File: src/rtl/ex_mem_flags_stage_if.sv
// ---------------------------------------------------------------------------
// ex_mem_flags_stage_if
//   Bundle of every signal between the EX stage and the EX/MEM flags stage,
//   apart from clock and reset.
//
//   master modport : upstream EX logic / hazard unit. It drives the
//                    instruction fields, stall and flush, and observes the
//                    registered EX/MEM slot, NZCV and redirect.
//   slave modport  : the ex_mem_flags_stage itself.
//
//   Inputs to the stage : stall, flush, in_valid, alu_d, alu flags,
//                         set_flags, branch type, cond, br_target, rd,
//                         control bundle, store_data
//   Outputs of the stage: mem_* slot, nzcv, branch_taken, branch_pc,
//                         squashing, br_taken_cnt, br_nt_cnt
// ---------------------------------------------------------------------------
interface ex_mem_flags_stage_if #(
  parameter int unsigned XLEN = 64
);
  // Upstream -> stage
  logic            stall;
  logic            flush;
  logic            in_valid;
  logic [XLEN-1:0] alu_d;
  logic            alu_cout;
  logic            alu_v;
  logic            alu_z;
  logic            alu_n;
  logic            set_flags;
  logic            is_bcond;
  logic            is_cbz;
  logic            is_cbnz;
  logic [3:0]      cond;
  logic [XLEN-1:0] br_target;
  logic [4:0]      rd;
  logic            reg_write;
  logic            mem_read;
  logic            mem_write;
  logic [XLEN-1:0] store_data;

  // Stage -> downstream
  logic            mem_valid;
  logic [XLEN-1:0] mem_alu_d;
  logic [4:0]      mem_rd;
  logic            mem_reg_write;
  logic            mem_mem_read;
  logic            mem_mem_write;
  logic [XLEN-1:0] mem_store_data;
  logic [3:0]      nzcv;
  logic            branch_taken;
  logic [XLEN-1:0] branch_pc;
  logic            squashing;
  logic [31:0]     br_taken_cnt;
  logic [31:0]     br_nt_cnt;

  modport master (
    output stall, flush, in_valid, alu_d, alu_cout, alu_v, alu_z, alu_n,
           set_flags, is_bcond, is_cbz, is_cbnz, cond, br_target, rd,
           reg_write, mem_read, mem_write, store_data,
    input  mem_valid, mem_alu_d, mem_rd, mem_reg_write, mem_mem_read,
           mem_mem_write, mem_store_data, nzcv, branch_taken, branch_pc,
           squashing, br_taken_cnt, br_nt_cnt
  );

  modport slave (
    input  stall, flush, in_valid, alu_d, alu_cout, alu_v, alu_z, alu_n,
           set_flags, is_bcond, is_cbz, is_cbnz, cond, br_target, rd,
           reg_write, mem_read, mem_write, store_data,
    output mem_valid, mem_alu_d, mem_rd, mem_reg_write, mem_mem_read,
           mem_mem_write, mem_store_data, nzcv, branch_taken, branch_pc,
           squashing, br_taken_cnt, br_nt_cnt
  );
endinterface

File: src/rtl/ex_mem_flags_stage.sv
// ---------------------------------------------------------------------------
// ex_mem_flags_stage
//   Execute-to-memory pipeline stage placed directly after the 64-bit ALU.
//   - Registers the ALU result and the control bundle into the EX/MEM slot.
//   - Holds the architectural NZCV register and resolves B.cond, CBZ and
//     CBNZ.
//   - Emits a single-cycle redirect pulse for a taken branch. It then drops
//     the next SQUASH_CYCLES valid wrong-path inputs.
//
// Parameters
//   SQUASH_CYCLES : valid input cycles dropped after a taken branch (1..7)
//   XLEN          : datapath width
//
// Ports
//   clk_i : clock, rising edge
//   rst_i : synchronous, active-high reset. It has priority over stall and
//           flush.
//   ex_if : ex_mem_flags_stage_if.slave. Carries the instruction input
//           bundle, the EX/MEM slot, NZCV, the redirect and the statistics.
//
// Optional feature
//   BRANCH_STATS_EN : when defined, builds the 32-bit taken / not-taken
//                     branch counters. When undefined, both count outputs
//                     are tied to zero.
// ---------------------------------------------------------------------------
module ex_mem_flags_stage #(
  parameter int unsigned SQUASH_CYCLES = 2,
  parameter int unsigned XLEN          = 64
) (
  input  logic                 clk_i,
  input  logic                 rst_i,
  ex_mem_flags_stage_if.slave  ex_if
);

  typedef enum logic [0:0] {
    ST_IDLE   = 1'b0,
    ST_SQUASH = 1'b1
  } state_t;

  localparam logic [2:0] SQ_LOAD = 3'(SQUASH_CYCLES);

  // FSM
  state_t          state_q, state_d;
  logic [2:0]      cnt_q, cnt_d;

  // EX/MEM slot
  logic            mem_valid_q;
  logic [XLEN-1:0] mem_alu_d_q;
  logic [4:0]      mem_rd_q;
  logic            mem_reg_write_q;
  logic            mem_mem_read_q;
  logic            mem_mem_write_q;
  logic [XLEN-1:0] mem_store_data_q;

  // Flags and redirect
  logic [3:0]      nzcv_q;
  logic            branch_taken_q;
  logic [XLEN-1:0] branch_pc_q;

  // Decode helpers
  logic            acc_s;
  logic            zero_s;
  logic            cond_true_s;
  logic            take_s;
  logic            is_branch_s;

  // NZCV fields, in {N,Z,C,V} order
  logic            flag_n_s, flag_z_s, flag_c_s, flag_v_s;

  assign flag_n_s = nzcv_q[3];
  assign flag_z_s = nzcv_q[2];
  assign flag_c_s = nzcv_q[1];
  assign flag_v_s = nzcv_q[0];

  // An input is accepted only when the stage is not stalled, not flushed
  // and not dropping wrong-path instructions.
  assign acc_s = ex_if.in_valid & ~ex_if.stall & ~ex_if.flush &
                 (state_q == ST_IDLE);

  // CBZ/CBNZ compare the ALU result locally, without going through NZCV.
  assign zero_s      = (ex_if.alu_d == {XLEN{1'b0}});
  assign is_branch_s = ex_if.is_bcond | ex_if.is_cbz | ex_if.is_cbnz;

  // Condition-code evaluation against the current NZCV register
  always_comb begin
    cond_true_s = 1'b0;
    case (ex_if.cond)
      4'h0:    cond_true_s =  flag_z_s;                               // EQ
      4'h1:    cond_true_s = ~flag_z_s;                               // NE
      4'h2:    cond_true_s =  flag_c_s;                               // HS
      4'h3:    cond_true_s = ~flag_c_s;                               // LO
      4'h4:    cond_true_s =  flag_n_s;                               // MI
      4'h5:    cond_true_s = ~flag_n_s;                               // PL
      4'h6:    cond_true_s =  flag_v_s;                               // VS
      4'h7:    cond_true_s = ~flag_v_s;                               // VC
      4'h8:    cond_true_s =  flag_c_s & ~flag_z_s;                   // HI
      4'h9:    cond_true_s = ~(flag_c_s & ~flag_z_s);                 // LS
      4'hA:    cond_true_s =  (flag_n_s == flag_v_s);                 // GE
      4'hB:    cond_true_s =  (flag_n_s != flag_v_s);                 // LT
      4'hC:    cond_true_s = ~flag_z_s & (flag_n_s == flag_v_s);      // GT
      4'hD:    cond_true_s = ~(~flag_z_s & (flag_n_s == flag_v_s));   // LE
      4'hE:    cond_true_s = 1'b1;                                    // AL
      4'hF:    cond_true_s = 1'b1;                                    // NV behaves as AL
      default: cond_true_s = 1'b0;
    endcase
  end

  // Flush clears acc_s, so a flushed branch never redirects.
  assign take_s = acc_s & ((ex_if.is_bcond & cond_true_s) |
                           (ex_if.is_cbz   & zero_s)      |
                           (ex_if.is_cbnz  & ~zero_s));

  // Squash FSM next-state: count down valid unstalled inputs after a redirect
  always_comb begin
    state_d = state_q;
    cnt_d   = cnt_q;
    case (state_q)
      ST_IDLE: begin
        if (take_s) begin
          state_d = ST_SQUASH;
          cnt_d   = SQ_LOAD;
        end else begin
          state_d = ST_IDLE;
          cnt_d   = 3'd0;
        end
      end
      ST_SQUASH: begin
        if (ex_if.stall) begin
          state_d = ST_SQUASH;
          cnt_d   = cnt_q;
        end else if (ex_if.flush) begin
          state_d = ST_IDLE;
          cnt_d   = 3'd0;
        end else if (ex_if.in_valid) begin
          // The last dropped input returns the FSM to IDLE on the same edge.
          if (cnt_q <= 3'd1) begin
            state_d = ST_IDLE;
            cnt_d   = 3'd0;
          end else begin
            state_d = ST_SQUASH;
            cnt_d   = cnt_q - 3'd1;
          end
        end else begin
          state_d = ST_SQUASH;
          cnt_d   = cnt_q;
        end
      end
      default: begin
        state_d = ST_IDLE;
        cnt_d   = 3'd0;
      end
    endcase
  end

  // Squash FSM state register
  always_ff @(posedge clk_i) begin
    if (rst_i) begin
      state_q <= ST_IDLE;
      cnt_q   <= 3'd0;
    end else begin
      state_q <= state_d;
      cnt_q   <= cnt_d;
    end
  end

  // EX/MEM slot and redirect. A stall freezes the slot and clears the
  // redirect pulse so that it never repeats.
  always_ff @(posedge clk_i) begin
    if (rst_i) begin
      mem_valid_q      <= 1'b0;
      mem_alu_d_q      <= {XLEN{1'b0}};
      mem_rd_q         <= 5'd0;
      mem_reg_write_q  <= 1'b0;
      mem_mem_read_q   <= 1'b0;
      mem_mem_write_q  <= 1'b0;
      mem_store_data_q <= {XLEN{1'b0}};
      branch_taken_q   <= 1'b0;
      branch_pc_q      <= {XLEN{1'b0}};
    end else if (ex_if.stall) begin
      branch_taken_q   <= 1'b0;
    end else begin
      mem_valid_q      <= acc_s;
      mem_alu_d_q      <= ex_if.alu_d;
      mem_rd_q         <= ex_if.rd;
      mem_reg_write_q  <= acc_s & ex_if.reg_write;
      mem_mem_read_q   <= acc_s & ex_if.mem_read;
      mem_mem_write_q  <= acc_s & ex_if.mem_write;
      mem_store_data_q <= ex_if.store_data;
      branch_taken_q   <= take_s;
      branch_pc_q      <= ex_if.br_target;
    end
  end

  // Architectural NZCV register, written only by accepted flag-setters
  always_ff @(posedge clk_i) begin
    if (rst_i) begin
      nzcv_q <= 4'd0;
    end else if (acc_s & ex_if.set_flags) begin
      nzcv_q <= {ex_if.alu_n, ex_if.alu_z, ex_if.alu_cout, ex_if.alu_v};
    end
  end

`ifdef BRANCH_STATS_EN
  logic [31:0] br_taken_cnt_q;
  logic [31:0] br_nt_cnt_q;

  // Branch statistics counters. Both counters wrap naturally at 32 bits.
  always_ff @(posedge clk_i) begin
    if (rst_i) begin
      br_taken_cnt_q <= 32'd0;
      br_nt_cnt_q    <= 32'd0;
    end else begin
      if (take_s) begin
        br_taken_cnt_q <= br_taken_cnt_q + 32'd1;
      end
      if (acc_s & is_branch_s & ~take_s) begin
        br_nt_cnt_q <= br_nt_cnt_q + 32'd1;
      end
    end
  end

  assign ex_if.br_taken_cnt = br_taken_cnt_q;
  assign ex_if.br_nt_cnt    = br_nt_cnt_q;
`else
  logic unused_stats_s;
  assign unused_stats_s     = is_branch_s;
  assign ex_if.br_taken_cnt = 32'd0;
  assign ex_if.br_nt_cnt    = 32'd0;
`endif

  assign ex_if.mem_valid      = mem_valid_q;
  assign ex_if.mem_alu_d      = mem_alu_d_q;
  assign ex_if.mem_rd         = mem_rd_q;
  assign ex_if.mem_reg_write  = mem_reg_write_q;
  assign ex_if.mem_mem_read   = mem_mem_read_q;
  assign ex_if.mem_mem_write  = mem_mem_write_q;
  assign ex_if.mem_store_data = mem_store_data_q;
  assign ex_if.nzcv           = nzcv_q;
  assign ex_if.branch_taken   = branch_taken_q;
  assign ex_if.branch_pc      = branch_pc_q;
  assign ex_if.squashing      = (state_q == ST_SQUASH);

endmodule

File: src/flat_wrapper.sv
// flat-port wrapper written by rule: the top's interface ports become plain ports
module ex_mem_flags_stage_flat 
#(
  parameter int unsigned SQUASH_CYCLES = 2,
  parameter int unsigned XLEN          = 64
)
  (clk_i, rst_i, ex_if_stall, ex_if_flush, ex_if_in_valid, ex_if_alu_d, ex_if_alu_cout, ex_if_alu_v, ex_if_alu_z, ex_if_alu_n, ex_if_set_flags, ex_if_is_bcond, ex_if_is_cbz, ex_if_is_cbnz, ex_if_cond, ex_if_br_target, ex_if_rd, ex_if_reg_write, ex_if_mem_read, ex_if_mem_write, ex_if_store_data, ex_if_mem_valid, ex_if_mem_alu_d, ex_if_mem_rd, ex_if_mem_reg_write, ex_if_mem_mem_read, ex_if_mem_mem_write, ex_if_mem_store_data, ex_if_nzcv, ex_if_branch_taken, ex_if_branch_pc, ex_if_squashing, ex_if_br_taken_cnt, ex_if_br_nt_cnt);
  ex_mem_flags_stage_if #(.XLEN(XLEN)) ex_if_i ();
  input  logic clk_i;
  input  logic rst_i;
  input wire logic [$bits(ex_if_i.stall)-1:0] ex_if_stall;
  input wire logic [$bits(ex_if_i.flush)-1:0] ex_if_flush;
  input wire logic [$bits(ex_if_i.in_valid)-1:0] ex_if_in_valid;
  input wire logic [$bits(ex_if_i.alu_d)-1:0] ex_if_alu_d;
  input wire logic [$bits(ex_if_i.alu_cout)-1:0] ex_if_alu_cout;
  input wire logic [$bits(ex_if_i.alu_v)-1:0] ex_if_alu_v;
  input wire logic [$bits(ex_if_i.alu_z)-1:0] ex_if_alu_z;
  input wire logic [$bits(ex_if_i.alu_n)-1:0] ex_if_alu_n;
  input wire logic [$bits(ex_if_i.set_flags)-1:0] ex_if_set_flags;
  input wire logic [$bits(ex_if_i.is_bcond)-1:0] ex_if_is_bcond;
  input wire logic [$bits(ex_if_i.is_cbz)-1:0] ex_if_is_cbz;
  input wire logic [$bits(ex_if_i.is_cbnz)-1:0] ex_if_is_cbnz;
  input wire logic [$bits(ex_if_i.cond)-1:0] ex_if_cond;
  input wire logic [$bits(ex_if_i.br_target)-1:0] ex_if_br_target;
  input wire logic [$bits(ex_if_i.rd)-1:0] ex_if_rd;
  input wire logic [$bits(ex_if_i.reg_write)-1:0] ex_if_reg_write;
  input wire logic [$bits(ex_if_i.mem_read)-1:0] ex_if_mem_read;
  input wire logic [$bits(ex_if_i.mem_write)-1:0] ex_if_mem_write;
  input wire logic [$bits(ex_if_i.store_data)-1:0] ex_if_store_data;
  output wire logic [$bits(ex_if_i.mem_valid)-1:0] ex_if_mem_valid;
  output wire logic [$bits(ex_if_i.mem_alu_d)-1:0] ex_if_mem_alu_d;
  output wire logic [$bits(ex_if_i.mem_rd)-1:0] ex_if_mem_rd;
  output wire logic [$bits(ex_if_i.mem_reg_write)-1:0] ex_if_mem_reg_write;
  output wire logic [$bits(ex_if_i.mem_mem_read)-1:0] ex_if_mem_mem_read;
  output wire logic [$bits(ex_if_i.mem_mem_write)-1:0] ex_if_mem_mem_write;
  output wire logic [$bits(ex_if_i.mem_store_data)-1:0] ex_if_mem_store_data;
  output wire logic [$bits(ex_if_i.nzcv)-1:0] ex_if_nzcv;
  output wire logic [$bits(ex_if_i.branch_taken)-1:0] ex_if_branch_taken;
  output wire logic [$bits(ex_if_i.branch_pc)-1:0] ex_if_branch_pc;
  output wire logic [$bits(ex_if_i.squashing)-1:0] ex_if_squashing;
  output wire logic [$bits(ex_if_i.br_taken_cnt)-1:0] ex_if_br_taken_cnt;
  output wire logic [$bits(ex_if_i.br_nt_cnt)-1:0] ex_if_br_nt_cnt;
  assign ex_if_i.stall = ex_if_stall;
  assign ex_if_i.flush = ex_if_flush;
  assign ex_if_i.in_valid = ex_if_in_valid;
  assign ex_if_i.alu_d = ex_if_alu_d;
  assign ex_if_i.alu_cout = ex_if_alu_cout;
  assign ex_if_i.alu_v = ex_if_alu_v;
  assign ex_if_i.alu_z = ex_if_alu_z;
  assign ex_if_i.alu_n = ex_if_alu_n;
  assign ex_if_i.set_flags = ex_if_set_flags;
  assign ex_if_i.is_bcond = ex_if_is_bcond;
  assign ex_if_i.is_cbz = ex_if_is_cbz;
  assign ex_if_i.is_cbnz = ex_if_is_cbnz;
  assign ex_if_i.cond = ex_if_cond;
  assign ex_if_i.br_target = ex_if_br_target;
  assign ex_if_i.rd = ex_if_rd;
  assign ex_if_i.reg_write = ex_if_reg_write;
  assign ex_if_i.mem_read = ex_if_mem_read;
  assign ex_if_i.mem_write = ex_if_mem_write;
  assign ex_if_i.store_data = ex_if_store_data;
  assign ex_if_mem_valid = ex_if_i.mem_valid;
  assign ex_if_mem_alu_d = ex_if_i.mem_alu_d;
  assign ex_if_mem_rd = ex_if_i.mem_rd;
  assign ex_if_mem_reg_write = ex_if_i.mem_reg_write;
  assign ex_if_mem_mem_read = ex_if_i.mem_mem_read;
  assign ex_if_mem_mem_write = ex_if_i.mem_mem_write;
  assign ex_if_mem_store_data = ex_if_i.mem_store_data;
  assign ex_if_nzcv = ex_if_i.nzcv;
  assign ex_if_branch_taken = ex_if_i.branch_taken;
  assign ex_if_branch_pc = ex_if_i.branch_pc;
  assign ex_if_squashing = ex_if_i.squashing;
  assign ex_if_br_taken_cnt = ex_if_i.br_taken_cnt;
  assign ex_if_br_nt_cnt = ex_if_i.br_nt_cnt;
  ex_mem_flags_stage #(.SQUASH_CYCLES(SQUASH_CYCLES), .XLEN(XLEN)) u_core (.clk_i(clk_i), .rst_i(rst_i), .ex_if(ex_if_i));
endmodule
File: config.mk
export PLATFORM = asap7
export DESIGN_NAME = ex_mem_flags_stage_flat
export DESIGN_NICKNAME = d
export VERILOG_FILES = /design/src/rtl/ex_mem_flags_stage_if.sv /design/src/rtl/ex_mem_flags_stage.sv /design/src/flat_wrapper.sv
export SDC_FILE = /design/constraint.sdc
export NUM_CORES = 1
export LEC_CHECK = 0
export ABC_AREA = 0
export BUFFER_PORTS_ARGS = -buffer_cell BUFx4_ASAP7_75t_R
export CAP_MARGIN = 40
export CORE_ASPECT_RATIO = 2
export CORE_UTILIZATION = 25
export CORNER = TC
export CTS_CLUSTER_SIZE = 28
export DETAILED_ROUTE_END_ITERATION = 12
export SYNTH_ARGS = -nofsm -noshare
export SYNTH_HDL_FRONTEND = slang
export SYNTH_SLANG_ARGS = --single-unit
File: constraint.sdc
# times in ps, capacitances in fF
create_clock -name clk_i -period 370 [get_ports clk_i]
set_input_delay 55.5 -clock clk_i [delete_from_list [all_inputs] [get_ports clk_i]]
set_output_delay 55.5 -clock clk_i [all_outputs]
set_load 0.5 [all_outputs]
==> results of run 1 <==
## final cells by class
class,instances,area share
Sequential cell,210,0.343
Multi-Input combinational cell,471,0.273
Timing Repair Buffer,431,0.249
Inverter,216,0.0533
Tap cell,236,0.0385
Clock buffer,19,0.0268
Tie cell,64,0.0157
Clock inverter,1,0.000408
## cells in the mapped netlist, drive strengths merged, types with 4 or more instances
library cell  count  share of area
OR5               8         0.0072
OR4              10         0.0079
XNOR2             4         0.0050
OR2             200           0.14
INV             216          0.073
AND2              9         0.0061
DFFHQN          210           0.47
OA21              4         0.0032
AO21             11         0.0075
OA211           202           0.18
BUF             131          0.074
## final timing paths
kind                            slack (ps)                      to                  from  cells after the start
worst min register to register          55         u_core.cnt_q[2]       u_core.cnt_q[2]                      1
worst min-delay path                    12         u_core.cnt_q[2]                 rst_i                      3
worst max register to register         104  u_core.ex_if.squashing  u_core.ex_if.nzcv[3]                      6
worst max-delay path                   104  u_core.ex_if.squashing  u_core.ex_if.nzcv[3]                      6
## registers in the layout (all words and copies together), names as in the netlist, 3 cells and up
name and flops:
u_core.ex_if.nzcv 4, u_core.ex_if.mem_rd 5, u_core.cnt_q 3, u_core.ex_if.mem_store_data 64, u_core.ex_if.mem_alu_d 64, u_core.ex_if.branch_pc 64
## worst reg2reg max path, stage delays in order (launching register included)
cell,delay (ps)
DFFHQNx1,61
XOR2x2,42
XNOR2x2,35
OR3x1,28
OA211x2,36
OA31x2,30
OA31x2,26
## metal layers
metal / routed length, um / vias to the layer above / part of all wire
M6: 0 / 0 / 0
M2: 1280 / 5026 / 0.35
M4: 558 / 175 / 0.15
M5: 201 / 0 / 0.054
M1: - / 3923 / -
M7: 0 / - / 0
M3: 1650 / 745 / 0.45
## logic make-up after synthesis
logic type	Yosys count	share of synthesized area
buffers and inverters	347	0.147
flip-flops	210	0.475
AO/OA/AOI/OAI	227	0.205
AND/OR/NAND/NOR	238	0.165
other	1	0.000339
XOR/XNOR	6	0.00746
## metrics by stage
stage	utilization	hold WS, ps
after floorplan	-	51.2
after detailed placement	0.339	53.5
after global routing	0.350	5.79
after global placement	0.339	53.8
final	0.350	12.3
after CTS	0.349	8.82
## power by group through the flow
| stage | registers [uW] | clock network (uW) | logic (uW) |
|---|---|---|---|
| after global placement | 751 | 0 | 307 |
| after global routing | 728 | 534 | 324 |
| after CTS | 729 | 515 | 309 |
| after detailed placement | 751 | 0 | 307 |
| after floorplan | 749 | 0 | 162 |
| final | 728 | 502 | 308 |
## repair_timing
| item | 4_1_cts | 5_1_grt |
|---|---|---|
| hold endpoints to repair | 2 | 0 |
| endpoints found under the setup margin | 0 | 0 |
| hold buffers | 1 | 0 |
==> results, run 1 <==
- The sequential fraction of design power is 0.473.
- The actual transition at the worst max-transition pin is around 210 ps.
- In this run the worst hold path is classified as primary input to flip-flop.
- The share of the cycle needed by the critical path after routing is 0.718.
- The number of instances in the synthesized netlist is just over 1,000.
- The M3 usage in global routing is 0.136.
- The critical path class is flip-flop to flip-flop.
- The later pin in the worst-skew pair is clocked with a latency of about 80 ps.
- The dominant synthesized flop cell is DFFHQNx1.
- The library cell used most frequently in the layout, excluding fill and tap cells, is BUFx4.
- The core region area is roughly 510 um^2.
- The synthesized area is ~130 um^2.
- The maximum clock path buffer count is 3.
- Clock-pin slew was measured on the worst setup and hold paths at 18 ps.
- The buffer cell driving the clock tree root is BUFx8.
- In this run, synthesis produced a sequential element count of 210.
- The peak-usage layer in the global routing report is M3.
- The signed area change from the synthesized netlist to the final layout is 38.4%.
- The worst setup slack after placement is 48.3 ps.
- The fraction of registers with async set/reset is 0.
- Dividing the detail-routed wire length by the instance count gives between 2 and 2.5 um.
- The share of cells above drive strength 1 is 0.621.
- Of the total power, the share spent switching nets is 0.228.
- For this run, global-route usage on M2 was measured as 0.136.
- The first global-routing pass estimated 5.48 mm of wire.
- The library cells used most frequently in the layout, excluding fill and tap cells, are BUFx4 (423), INVx1 (214), DFFHQNx1 (210).
- Adding up every negative setup slack in the final design gives 0 ps.
- The synthesized area per cell is about 0.13 um^2.
- The effective utilization at floorplan is 0.253.
- The flow ran to the end, and the final reports show no timing, DRC or antenna violations.
- In this run the tightest slew margin relative to its limit is 0.353.
- The number of detailed-route iterations in the first pass is 3.
- The total global routing track utilization is 0.0695.
- The total global routing overflow is 0.
- In this run the post-CTS setup repair buffer count came out at 0.
- The maximum clock frequency is around 3800 MHz.
- Post-CTS repair changed the size of 0 cells.
- Of the total power, the clock network draws 0.327.
- The total number of H-tree levels is 1.
- Data on the critical path is required at its endpoint by approximately 440 ps.
- The slowest stage of the critical path belongs to the cell DFFHQNx1.
- The detailed-placement wirelength estimate is 2.79 mm.
- The remaining routing DRC violations is 0.
- After detailed routing, the total wire length is 3.69 mm.
- The worst setup path is captured at a flip-flop.
- Setup repair after global routing left no endpoint under its margin.
- Walking the worst path, the cells encountered are XOR2x2, XNOR2x2, OR3x1, OA211x2, OA31x2, OA31x2.
- The leakage power total is approximately 0.17 uW.
- In the global route stage, M4 resource usage came out at 0.0464.
- The final design instance area without fill is ~180 um^2.
- Dividing total power by cell area gives a power density of approximately 8600 nW/um^2.
- From bottom edge to top edge, the die measures between 30 and 40 um.
- The worst path meets setup with about 100 ps of slack.
- The count of different cell masters after synthesis is 25.
- The routed layout has a little under 10,000 vias.
- Among cell families on the critical path, the largest total delay comes from compound AO/OA/AOI/OAI gates.
- The detailed router's first-iteration violation count is 270.
- The number of global-route vias before repair is between 9,000 and 10,000.
- The count of port buffers added during placement is between 400 and 500.
- The pin count of the biggest net entering global routing is just over 200.
- The max-capacitance violation count is 0.
- The clock skew after layout is about 5.2 ps.
- The finished layout holds approximately 1,600 standard cells, fillers aside.
- The count of final hold-check violations came to 0.
- The highest ir drop seen on vdd is between 0.005 and 0.006 V.
- The final-report max-slew violation count is 0.
- The congestion estimate from routability-driven global placement came to 0.564.
- The floorplan step defined a die boundary enclosing 616 um^2.
- On the worst path, the slowest cell contributes a delay of between 60 and 70 ps.
- The routed via count divided by cell count is around 6.0.
- The total instance count after detailed placement is approximately 1,600.
- For this run, the number of Yosys warnings is 1.
- The filler cells instantiated in the layout total about 2,300.
- Measured along the x axis, the die boundary spans 18.1 um.
- The setup-violating endpoint count in the final report is 0.
- TritonCTS built the clock tree.
- Internal power comes to between 1000 and 1500 uW.
- The critical path contains buffers and inverters numbering 0 combined.
- The highest net fanout along the worst path is 3.
- The floorplan row count is 118.
- The combinational share of power is 0.200.
- Summing all flip-flop and latch instances after layout gives around 61 um^2.
- Data on the critical path arrives at its endpoint at around 340 ps.
- For this run, the post-layout net count is around 1,600.
- Subtracting the final worst setup slack from the clock period gives roughly 270 ps.
- In this run the power spent charging and discharging nets is between 300 and 400 uW.
- The most numerous cell type found on the critical path is OA31x2.
- The power after layout is between 1500 and 2000 uW.
- In the final layout, the multi-input gates occupy ~49 um^2.
- The TritonCTS buffer count is 12.
- In this run the remaining antenna-violating nets after routing total 0.
- The sequential fraction of the synthesis area is 0.475.
- The top-level I/O count is about 500.
- The cell area after placement is roughly 170 um^2.
- The startpoint type of the worst setup path is a flip-flop.
- The count of clock tree sinks is 210.
- The number of antenna diodes is 0.
Power figures use the tool's default switching activity.
==> run 2: changes to the inputs <==
==> constraint.sdc (replaced) <==
# times in ps, capacitances in fF
create_clock -name clk_i -period 250 [get_ports clk_i]
set_input_delay 37.5 -clock clk_i [delete_from_list [all_inputs] [get_ports clk_i]]
set_output_delay 37.5 -clock clk_i [all_outputs]
set_load 0.5 [all_outputs]
==> results, run 2 (same netlist as run 1, synthesis figures left out) <==
- Relative to the synthesized area, the layout overhead comes to 40.6%.
- After layout, the worst setup slack is -12.9 ps.
- The signal on the critical path passes through XOR2x2, XNOR2x2, OR3x1, OA211x2, OA31x2, OA31x2.
- For this run, the slowest stage of the critical path takes about 57 ps.
- The worst pin sits at a relative slew slack of 0.590.
- The first-pass GRT wire length is approximately 5.5 mm.
- The endpoint identified for the worst register-to-register timing path is u_core.ex_if.squashing.
- Summed over all nets, wire length on M3 after detailed routing comes to around 1.7 mm.
- Clock latency on the worst-skew pair, taken at its later pin, is ~83 ps.
- The routability congestion estimate is 0.578.
- The total instance count after detailed placement is 1,640.
- For this run, design rule violations remaining after detail routing come to 0.
- In this run the most critical hold path is launched from ex_if_stall.
- The number of antenna diodes is 0.
- The number of cells in the finished layout apart from fillers is around 1,700.
- The highest net fanout along the worst path is 3.
- The critical path class is flip-flop to flip-flop.
- The count of port buffers added during placement is around 420.
- The pin count of the biggest net entering global routing is 80.
- Clock tree synthesis selected as its root buffer the cell BUFx8.
- The worst-case IR drop observed on VDD is ~0.009 V.
- Before CTS, the worst setup slack after placement is -44.7 ps.
- On the critical path, the stage with the largest delay is an instance of DFFHQNx1.
- The die extent in x is between 15 and 20 um.
- The clock slew seen by the registers of the worst setup and hold paths is ~18 ps.
- The post-route M2 wirelength is about 1.3 mm.
- The routed layout has ~10,000 vias.
- The final design instance area without fill is 181 um^2.
- STA classifies the critical path startpoint as a flip-flop.
- The routed via count divided by cell count is approximately 6.0.
- The filler cell count is 2,402.
- The reg-to-reg startpoint is u_core.ex_if.nzcv[3].
- In the final layout, the share of cells above drive strength 1 is 0.629.
- The setup-violating endpoint count in the final report is 3.
- The die covers between 600 and 700 um^2.
- In this run the number of H-tree levels came out at 1.
- The initial utilization of the core area, before any placement, comes to 0.253.
- Counting the buffers created by CTS gives 13.
- The floorplan row count is between 100 and 150.
- The path class of the tightest hold or removal check is primary input to flip-flop.
- Measured on the finished design, the core utilization comes to 0.355.
- The final-report max-slew violation count was 0.
- For this block, the routed nets add up to around 3.8 mm of wire.
- For the final database, setup skew stands at 5.71 ps.
- Across the whole layout, storage elements account for just over 60 um^2.
- Setup repair after global routing could not meet its margin everywhere.
- Across every metal layer, demand over resource in global routing totals 0.0707.
- After detailed placement, the total cell area comes to between 150 and 200 um^2.
- Leaving out fill and tap cells, the most frequent cells in the layout are BUFx4 (421), INVx1 (212), DFFHQNx1 (210).
- The cell depth of the worst min-delay path is 3.
- The detailed-placement wirelength estimate is between 2 and 3 mm.
- The detail-routed net length per standard cell is 2.26 um.
- The worst setup path is captured at a flip-flop.
- The most frequent standard cell in the layout excluding fill and tap cells is BUFx4.
- STA puts the critical path data required time at approximately 320 ps.
- The flow ran to the end, but the final reports show violations.
- The top-level I/O count is ~490.
- For this run, the top clock speed supported by timing is 3800 MHz.
- The cell with the most instances on the worst path is OA31x2.
- The die height is ~34 um.
- The count of clock tree sinks is 210.
- The count of nets left with antenna violations once routing finished came out at 0.
- The path with the worst hold slack has its endpoint at u_core.ex_if.mem_store_data[54].
- After the last flow step, the layout net total stands at about 1,600.
- The setup check on the worst reg-to-reg path leaves a slack of -13 ps.
- Total power for the finished layout comes to around 2300 uW.
- The maximum clock path buffer count is 3.
- The routed design uses a little under 600 um of M4 wire.
- TritonCTS built the clock tree.
- Across the run, the number of max-cap violations was 0.
- The actual transition at the worst max-transition pin is 131 ps.
- The combined area of the multi-input logic cells is ~49 um^2.
- The checks that failed: negative setup slack.
- The count of final hold-check violations is 0.
- In the finished design, the share of the clock period the worst path needs comes to 1.05.
- The data arrival time at the worst-slack endpoint is around 340 ps.
- The number of cell instances on the worst register-to-register path is 6.
- The total area inside the core boundary comes to between 500 and 600 um^2.
- The first detailed-routing pass took 4 iterations.
- The time the worst path needs with I/O delays and setup is 263 ps.
- Dividing total power by cell area gives a power density of 12,700 nW/um^2.
- The total overflow left after global routing is 0.
- The number of global-route vias before repair is around 9,700.
- The first routing iteration left roughly 210 violations.
- The leakage power total is 0.173 uW.
-- run 2: cell types whose count changed in the layout (fill, tap and decap cells not counted), moves of 2 or more --
| cell | change |
|---|---|
| BUFx10 | -2 |
| BUFx2 | +9 |
| BUFx3 | +11 |
| BUFx4 | -2 |
| BUFx6f | +6 |
| INVx1 | -2 |
-- run 2: cell type report --
cell class	instances	area share
sequential	210	0.337
multi-input combinational	471	0.269
timing repair buffer	456	0.259
inverter	216	0.0528
tap	236	0.0379
clock buffer	17	0.0259
tie	64	0.0154
clock inverter	3	0.00313
-- run 2: what timing repair did --
action / 4_1_cts / 5_1_grt
pin swaps: 1 / 0
gates resized for setup: 0 / 9
setup buffers: 1 / 2
hold endpoints to repair: 11 / 0
endpoints found under the setup margin: 3 / 4
hold buffers: 10 / 0
-- run 2: report_power, final --
part	internal, uW	switching, uW
Sequential	1060	18.5
Clock	407	365
Combinational	303	160
-- run 2: worst max path at each step --
| stage | slack [ps] | endpoint | cells past startpoint | start |
|---|---|---|---|---|
| final | -13 | u_core.ex_if.squashing | 6 | u_core.ex_if.nzcv[3] |
| after global routing | -20 | u_core.ex_if.squashing | 6 | u_core.ex_if.nzcv[3] |
| after CTS | -14 | u_core.ex_if.squashing | 6 | u_core.ex_if.nzcv[0] |
| after detailed placement | -45 | u_core.ex_if.squashing | 7 | ex_if_alu_d[19] |
| after global placement | -44 | u_core.ex_if.squashing | 7 | ex_if_alu_d[53] |
| after floorplan | 0.8 | u_core.ex_if.squashing | 6 | ex_if_alu_d[53] |
-- run 2: stage by stage --
stage | hold slack, ps | TNS (ps)
6_report | 9.68 | -36.9
5_1_grt | 5.45 | -60.2
4_1_cts | 3.81 | -41.3
3_5_place_dp | 53.8 | -132
3_3_place_gp | 53.6 | -132
2_1_floorplan | 33.2 | 0
-- run 2: per-layer routing --
layer	vias up	GRT usage
M7	-	0
M6	0	0
M5	2	0.0286
M4	180	0.0477
M3	742	0.135
M2	5140	0.138
M1	3974	-
-- run 2: critical path: cells and delay by family, from the launching register on --
| family | cells | cell delay, ps |
|---|---|---|
| AO/OA/AOI/OAI | 3 | 93 |
| AND/OR/NAND/NOR | 1 | 29 |
| flip-flops | 1 | 57 |
| XOR/XNOR | 2 | 75 |
==> run 3: changes to the inputs <==
--- a/config.mk
+++ b/config.mk
@@ -7,12 +7,14 @@
 export LEC_CHECK = 0
 export ABC_AREA = 0
 export BUFFER_PORTS_ARGS = -buffer_cell BUFx4_ASAP7_75t_R
-export CAP_MARGIN = 40
+export CELL_PAD_IN_SITES_DETAIL_PLACEMENT = 1
+export CELL_PAD_IN_SITES_GLOBAL_PLACEMENT = 2
 export CORE_ASPECT_RATIO = 2
 export CORE_UTILIZATION = 25
 export CORNER = TC
 export CTS_CLUSTER_SIZE = 28
 export DETAILED_ROUTE_END_ITERATION = 12
+export PLACE_DENSITY_LB_ADDON = 0.1
 export SYNTH_ARGS = -nofsm -noshare
 export SYNTH_HDL_FRONTEND = slang
 export SYNTH_SLANG_ARGS = --single-unit
==> results, run 3 (same netlist as run 1, synthesis figures left out) <==
- The run finished, with violations left.
- The checks that failed: negative setup slack.
- The total global routing overflow is 0.
- The top-level I/O count is 488.
- The library cell used most frequently in the layout, excluding fill and tap cells, is BUFx4.
- For the finished layout, the period the worst path requires is between 200 and 300 ps.
- The number of global-route vias before repair is 9,810.
- The clock skew after layout is 4.61 ps.
- The TritonCTS buffer count is 13.
- The required time of the critical path is around 330 ps.
- The floorplan step defined a die boundary enclosing 616 um^2.
- Along the worst path, the maximum fanout reaches 3.
- The clock net in this run drives a total of 210 sinks.
- The number of cell instances on the worst register-to-register path is 6.
- The post-route M2 wirelength is ~1.6 mm.
- The number of detailed-route iterations in the first pass is 4.
- The clock passes through at most 3 buffers.
- The detailed-placement wirelength estimate is about 3.2 mm.
- Wire segments on M4 add up to between 700 and 800 um in the final route.
- The normalized max-slew margin is 0.501.
- The detail-routed net length per standard cell is around 2.5 um.
- The worst register-to-register path begins at u_core.ex_if.nzcv[0].
- The worst setup slack after placement is -40.8 ps.
- The final-report max-slew violation count is 0.
- The final route contains roughly 10,000 vias.
- The endpoint of the most critical register-to-register path is u_core.ex_if.squashing.
- CTS placed an instance of BUFx8 at the clock tree root.
- After clock tree synthesis, the clock-pin slew on the worst setup and hold paths is between 15 and 20 ps.
- The signed area change from the synthesized netlist to the final layout is 40.3%.
- The pin count of the biggest net entering global routing is approximately 110.
- The length of routed M3 wiring is around 1.6 mm.
- The startpoint type of the worst setup path is a flip-flop.
- The cell area after placement is about 180 um^2.
- The critical path's slowest cell is DFFHQNx1.
- The power after layout is around 2300 uW.
- The launch point of the critical path is u_core.ex_if.nzcv[0].
- The remaining routing DRC violations is 0.
- The die height is approximately 34 um.
- The final worst-path setup slack is -15.3 ps.
- Static timing analysis puts the maximum clock frequency at approximately 3800 MHz.
- The analysis attributes to cell leakage a power of ~0.17 uW.
- The minimum setup slack among reg-to-reg paths is -15 ps.
- The final worst hold slack is approximately 12 ps.
- The count of port buffers added during placement is ~420.
- The origin of the worst min-delay path is ex_if_set_flags.
- In this run the worst hold path is classified as primary input to flip-flop.
- At the worst endpoint, the arrival time is ~340 ps.
- The later-pin clock latency in the skew report is 81 ps.
- Dividing the detail-routed via count by the number of cells gives roughly 6.0.
- Measured on the finished design, the core utilization comes to 0.354.
- The largest single stage delay on the critical path is roughly 60 ps.
- The worst hold path was traced through 3 stages.
- Setup repair after global routing could not meet its margin everywhere.
- The floorplan step set the die width to roughly 18 um.
- In this run the standard cell core region covers approximately 510 um^2.
- Setup violations remaining at the end of the flow were counted as 3.
- The cell with the most instances on the worst path is OA31x2.
- The initialized floorplan defines roughly 120 standard-cell rows.
- The highest ir drop seen on vdd is about 0.0085 V.
- The total number of H-tree levels is 1.
- Of the cells placed in the final design, the portion with a size suffix greater than 1 is 0.628.
- The routed wire length is 4.17 mm.
- The critical path class is flip-flop to flip-flop.
- The count of final hold-check violations is 0.
- The critical path goes through XOR2x2, XNOR2x2, OR3x1, OA211x2, OA31x2, OA31x2.
- The routability congestion estimate is between 0.5 and 0.6.
- Dividing the final minimum period by the clock period gives 1.06.
- The filler cell count is about 3,000.
- After the first detailed-routing iteration, the DRC count stood at a little under 200.
- The top cell types in the final layout, fill and taps aside, are BUFx4 (423), INVx1 (214), DFFHQNx1 (210).
- In the global route stage, overall resource usage came out at 0.0781.
- The end point of the worst hold path is u_core.ex_if.nzcv[3].
- At the pin with the least slew margin, the transition time is roughly 160 ps.
- The nature of the critical path endpoint is a flip-flop.
- The number of nets with antenna violations after detailed routing is 0.
- The effective utilization at floorplan is 0.253.
- The total power divided by cell area is roughly 13,000 nW/um^2.
- After the last flow step, the layout net total stands at between 1,500 and 2,000.
- The CTS tree is built.
- After routing the design area is between 150 and 200 um^2.
- The first global-routing pass estimated approximately 6 mm of wire.
- The max-capacitance violation count is 0.
- The number of antenna diodes in the final layout is 0.
-- run 3: cell count changes in the layout (fill, tap and decap cells not counted) --
cell,before,now
INVx1,212,214
INVx8,1,0
BUFx2,10,12
BUFx10,3,5
BUFx24,2,0
BUFx6f,10,9
BUFx4,421,423
CKINVDCx8,1,0
INVx5,1,0
INVx3,3,2
CKINVDCx6p67,0,1
-- run 3: where the power goes --
group          leakage (uW)  internal, uW  switching [uW]
sequential           0.0476          1060            18.8
combinational         0.116           303             161
clock               0.00711           378             361
total                 0.171          1740             541
-- run 3: layer usage --
| metal | global-route usage | vias up | share of wire |
|---|---|---|---|
| M7 | 0 | - | 0 |
| M6 | 0 | 0 | 0 |
| M5 | 0.0235 | 0 | 0.045 |
| M4 | 0.0674 | 143 | 0.17 |
| M3 | 0.134 | 661 | 0.39 |
| M2 | 0.165 | 5203 | 0.39 |
| M1 | - | 3977 | - |
-- run 3: worst max-delay path by stage --
stage	end	cells after the start
2_1_floorplan	u_core.ex_if.squashing	6
3_3_place_gp	u_core.ex_if.squashing	7
3_5_place_dp	u_core.cnt_q[1]	7
4_1_cts	u_core.ex_if.squashing	6
5_1_grt	u_core.ex_if.squashing	6
6_report	u_core.ex_if.squashing	6
-- run 3: final cells by class --
cell class,count,area (um^2),area share
clock buffers,19,4.52,0.0250
clock inverters,2,0.423,0.00234
inverters,216,9.52,0.0526
multi-input cells,471,48.8,0.269
flip-flops and latches,210,61.2,0.338
well taps,236,6.88,0.0380
tie cells,64,2.80,0.0155
repair buffers,457,46.9,0.259
-- run 3: stage by stage --
stage,instances,setup TNS (ps)
floorplan,1092,0
global placement,1643,-118
detailed placement,1643,-121
CTS,1675,-53.8
global route,1675,-59.1
finish,1675,-45.6
-- run 3: worst max-delay path: cells and delay by family, from the launching register on --
| kind | cells | cell delay (ps) |
|---|---|---|
| XOR/XNOR | 2 | 75 |
| AND/OR/NAND/NOR | 1 | 28 |
| AO/OA/AOI/OAI | 3 | 95 |
| flip-flops | 1 | 60 |
-- run 3: repair_timing --
item,CTS,global route
gates resized for setup,0,0
setup buffers,1,0
hold endpoints to repair,11,0
gates cloned,0,0
hold buffers,10,0
endpoints found under the setup margin,4,3
pin swaps,3,0
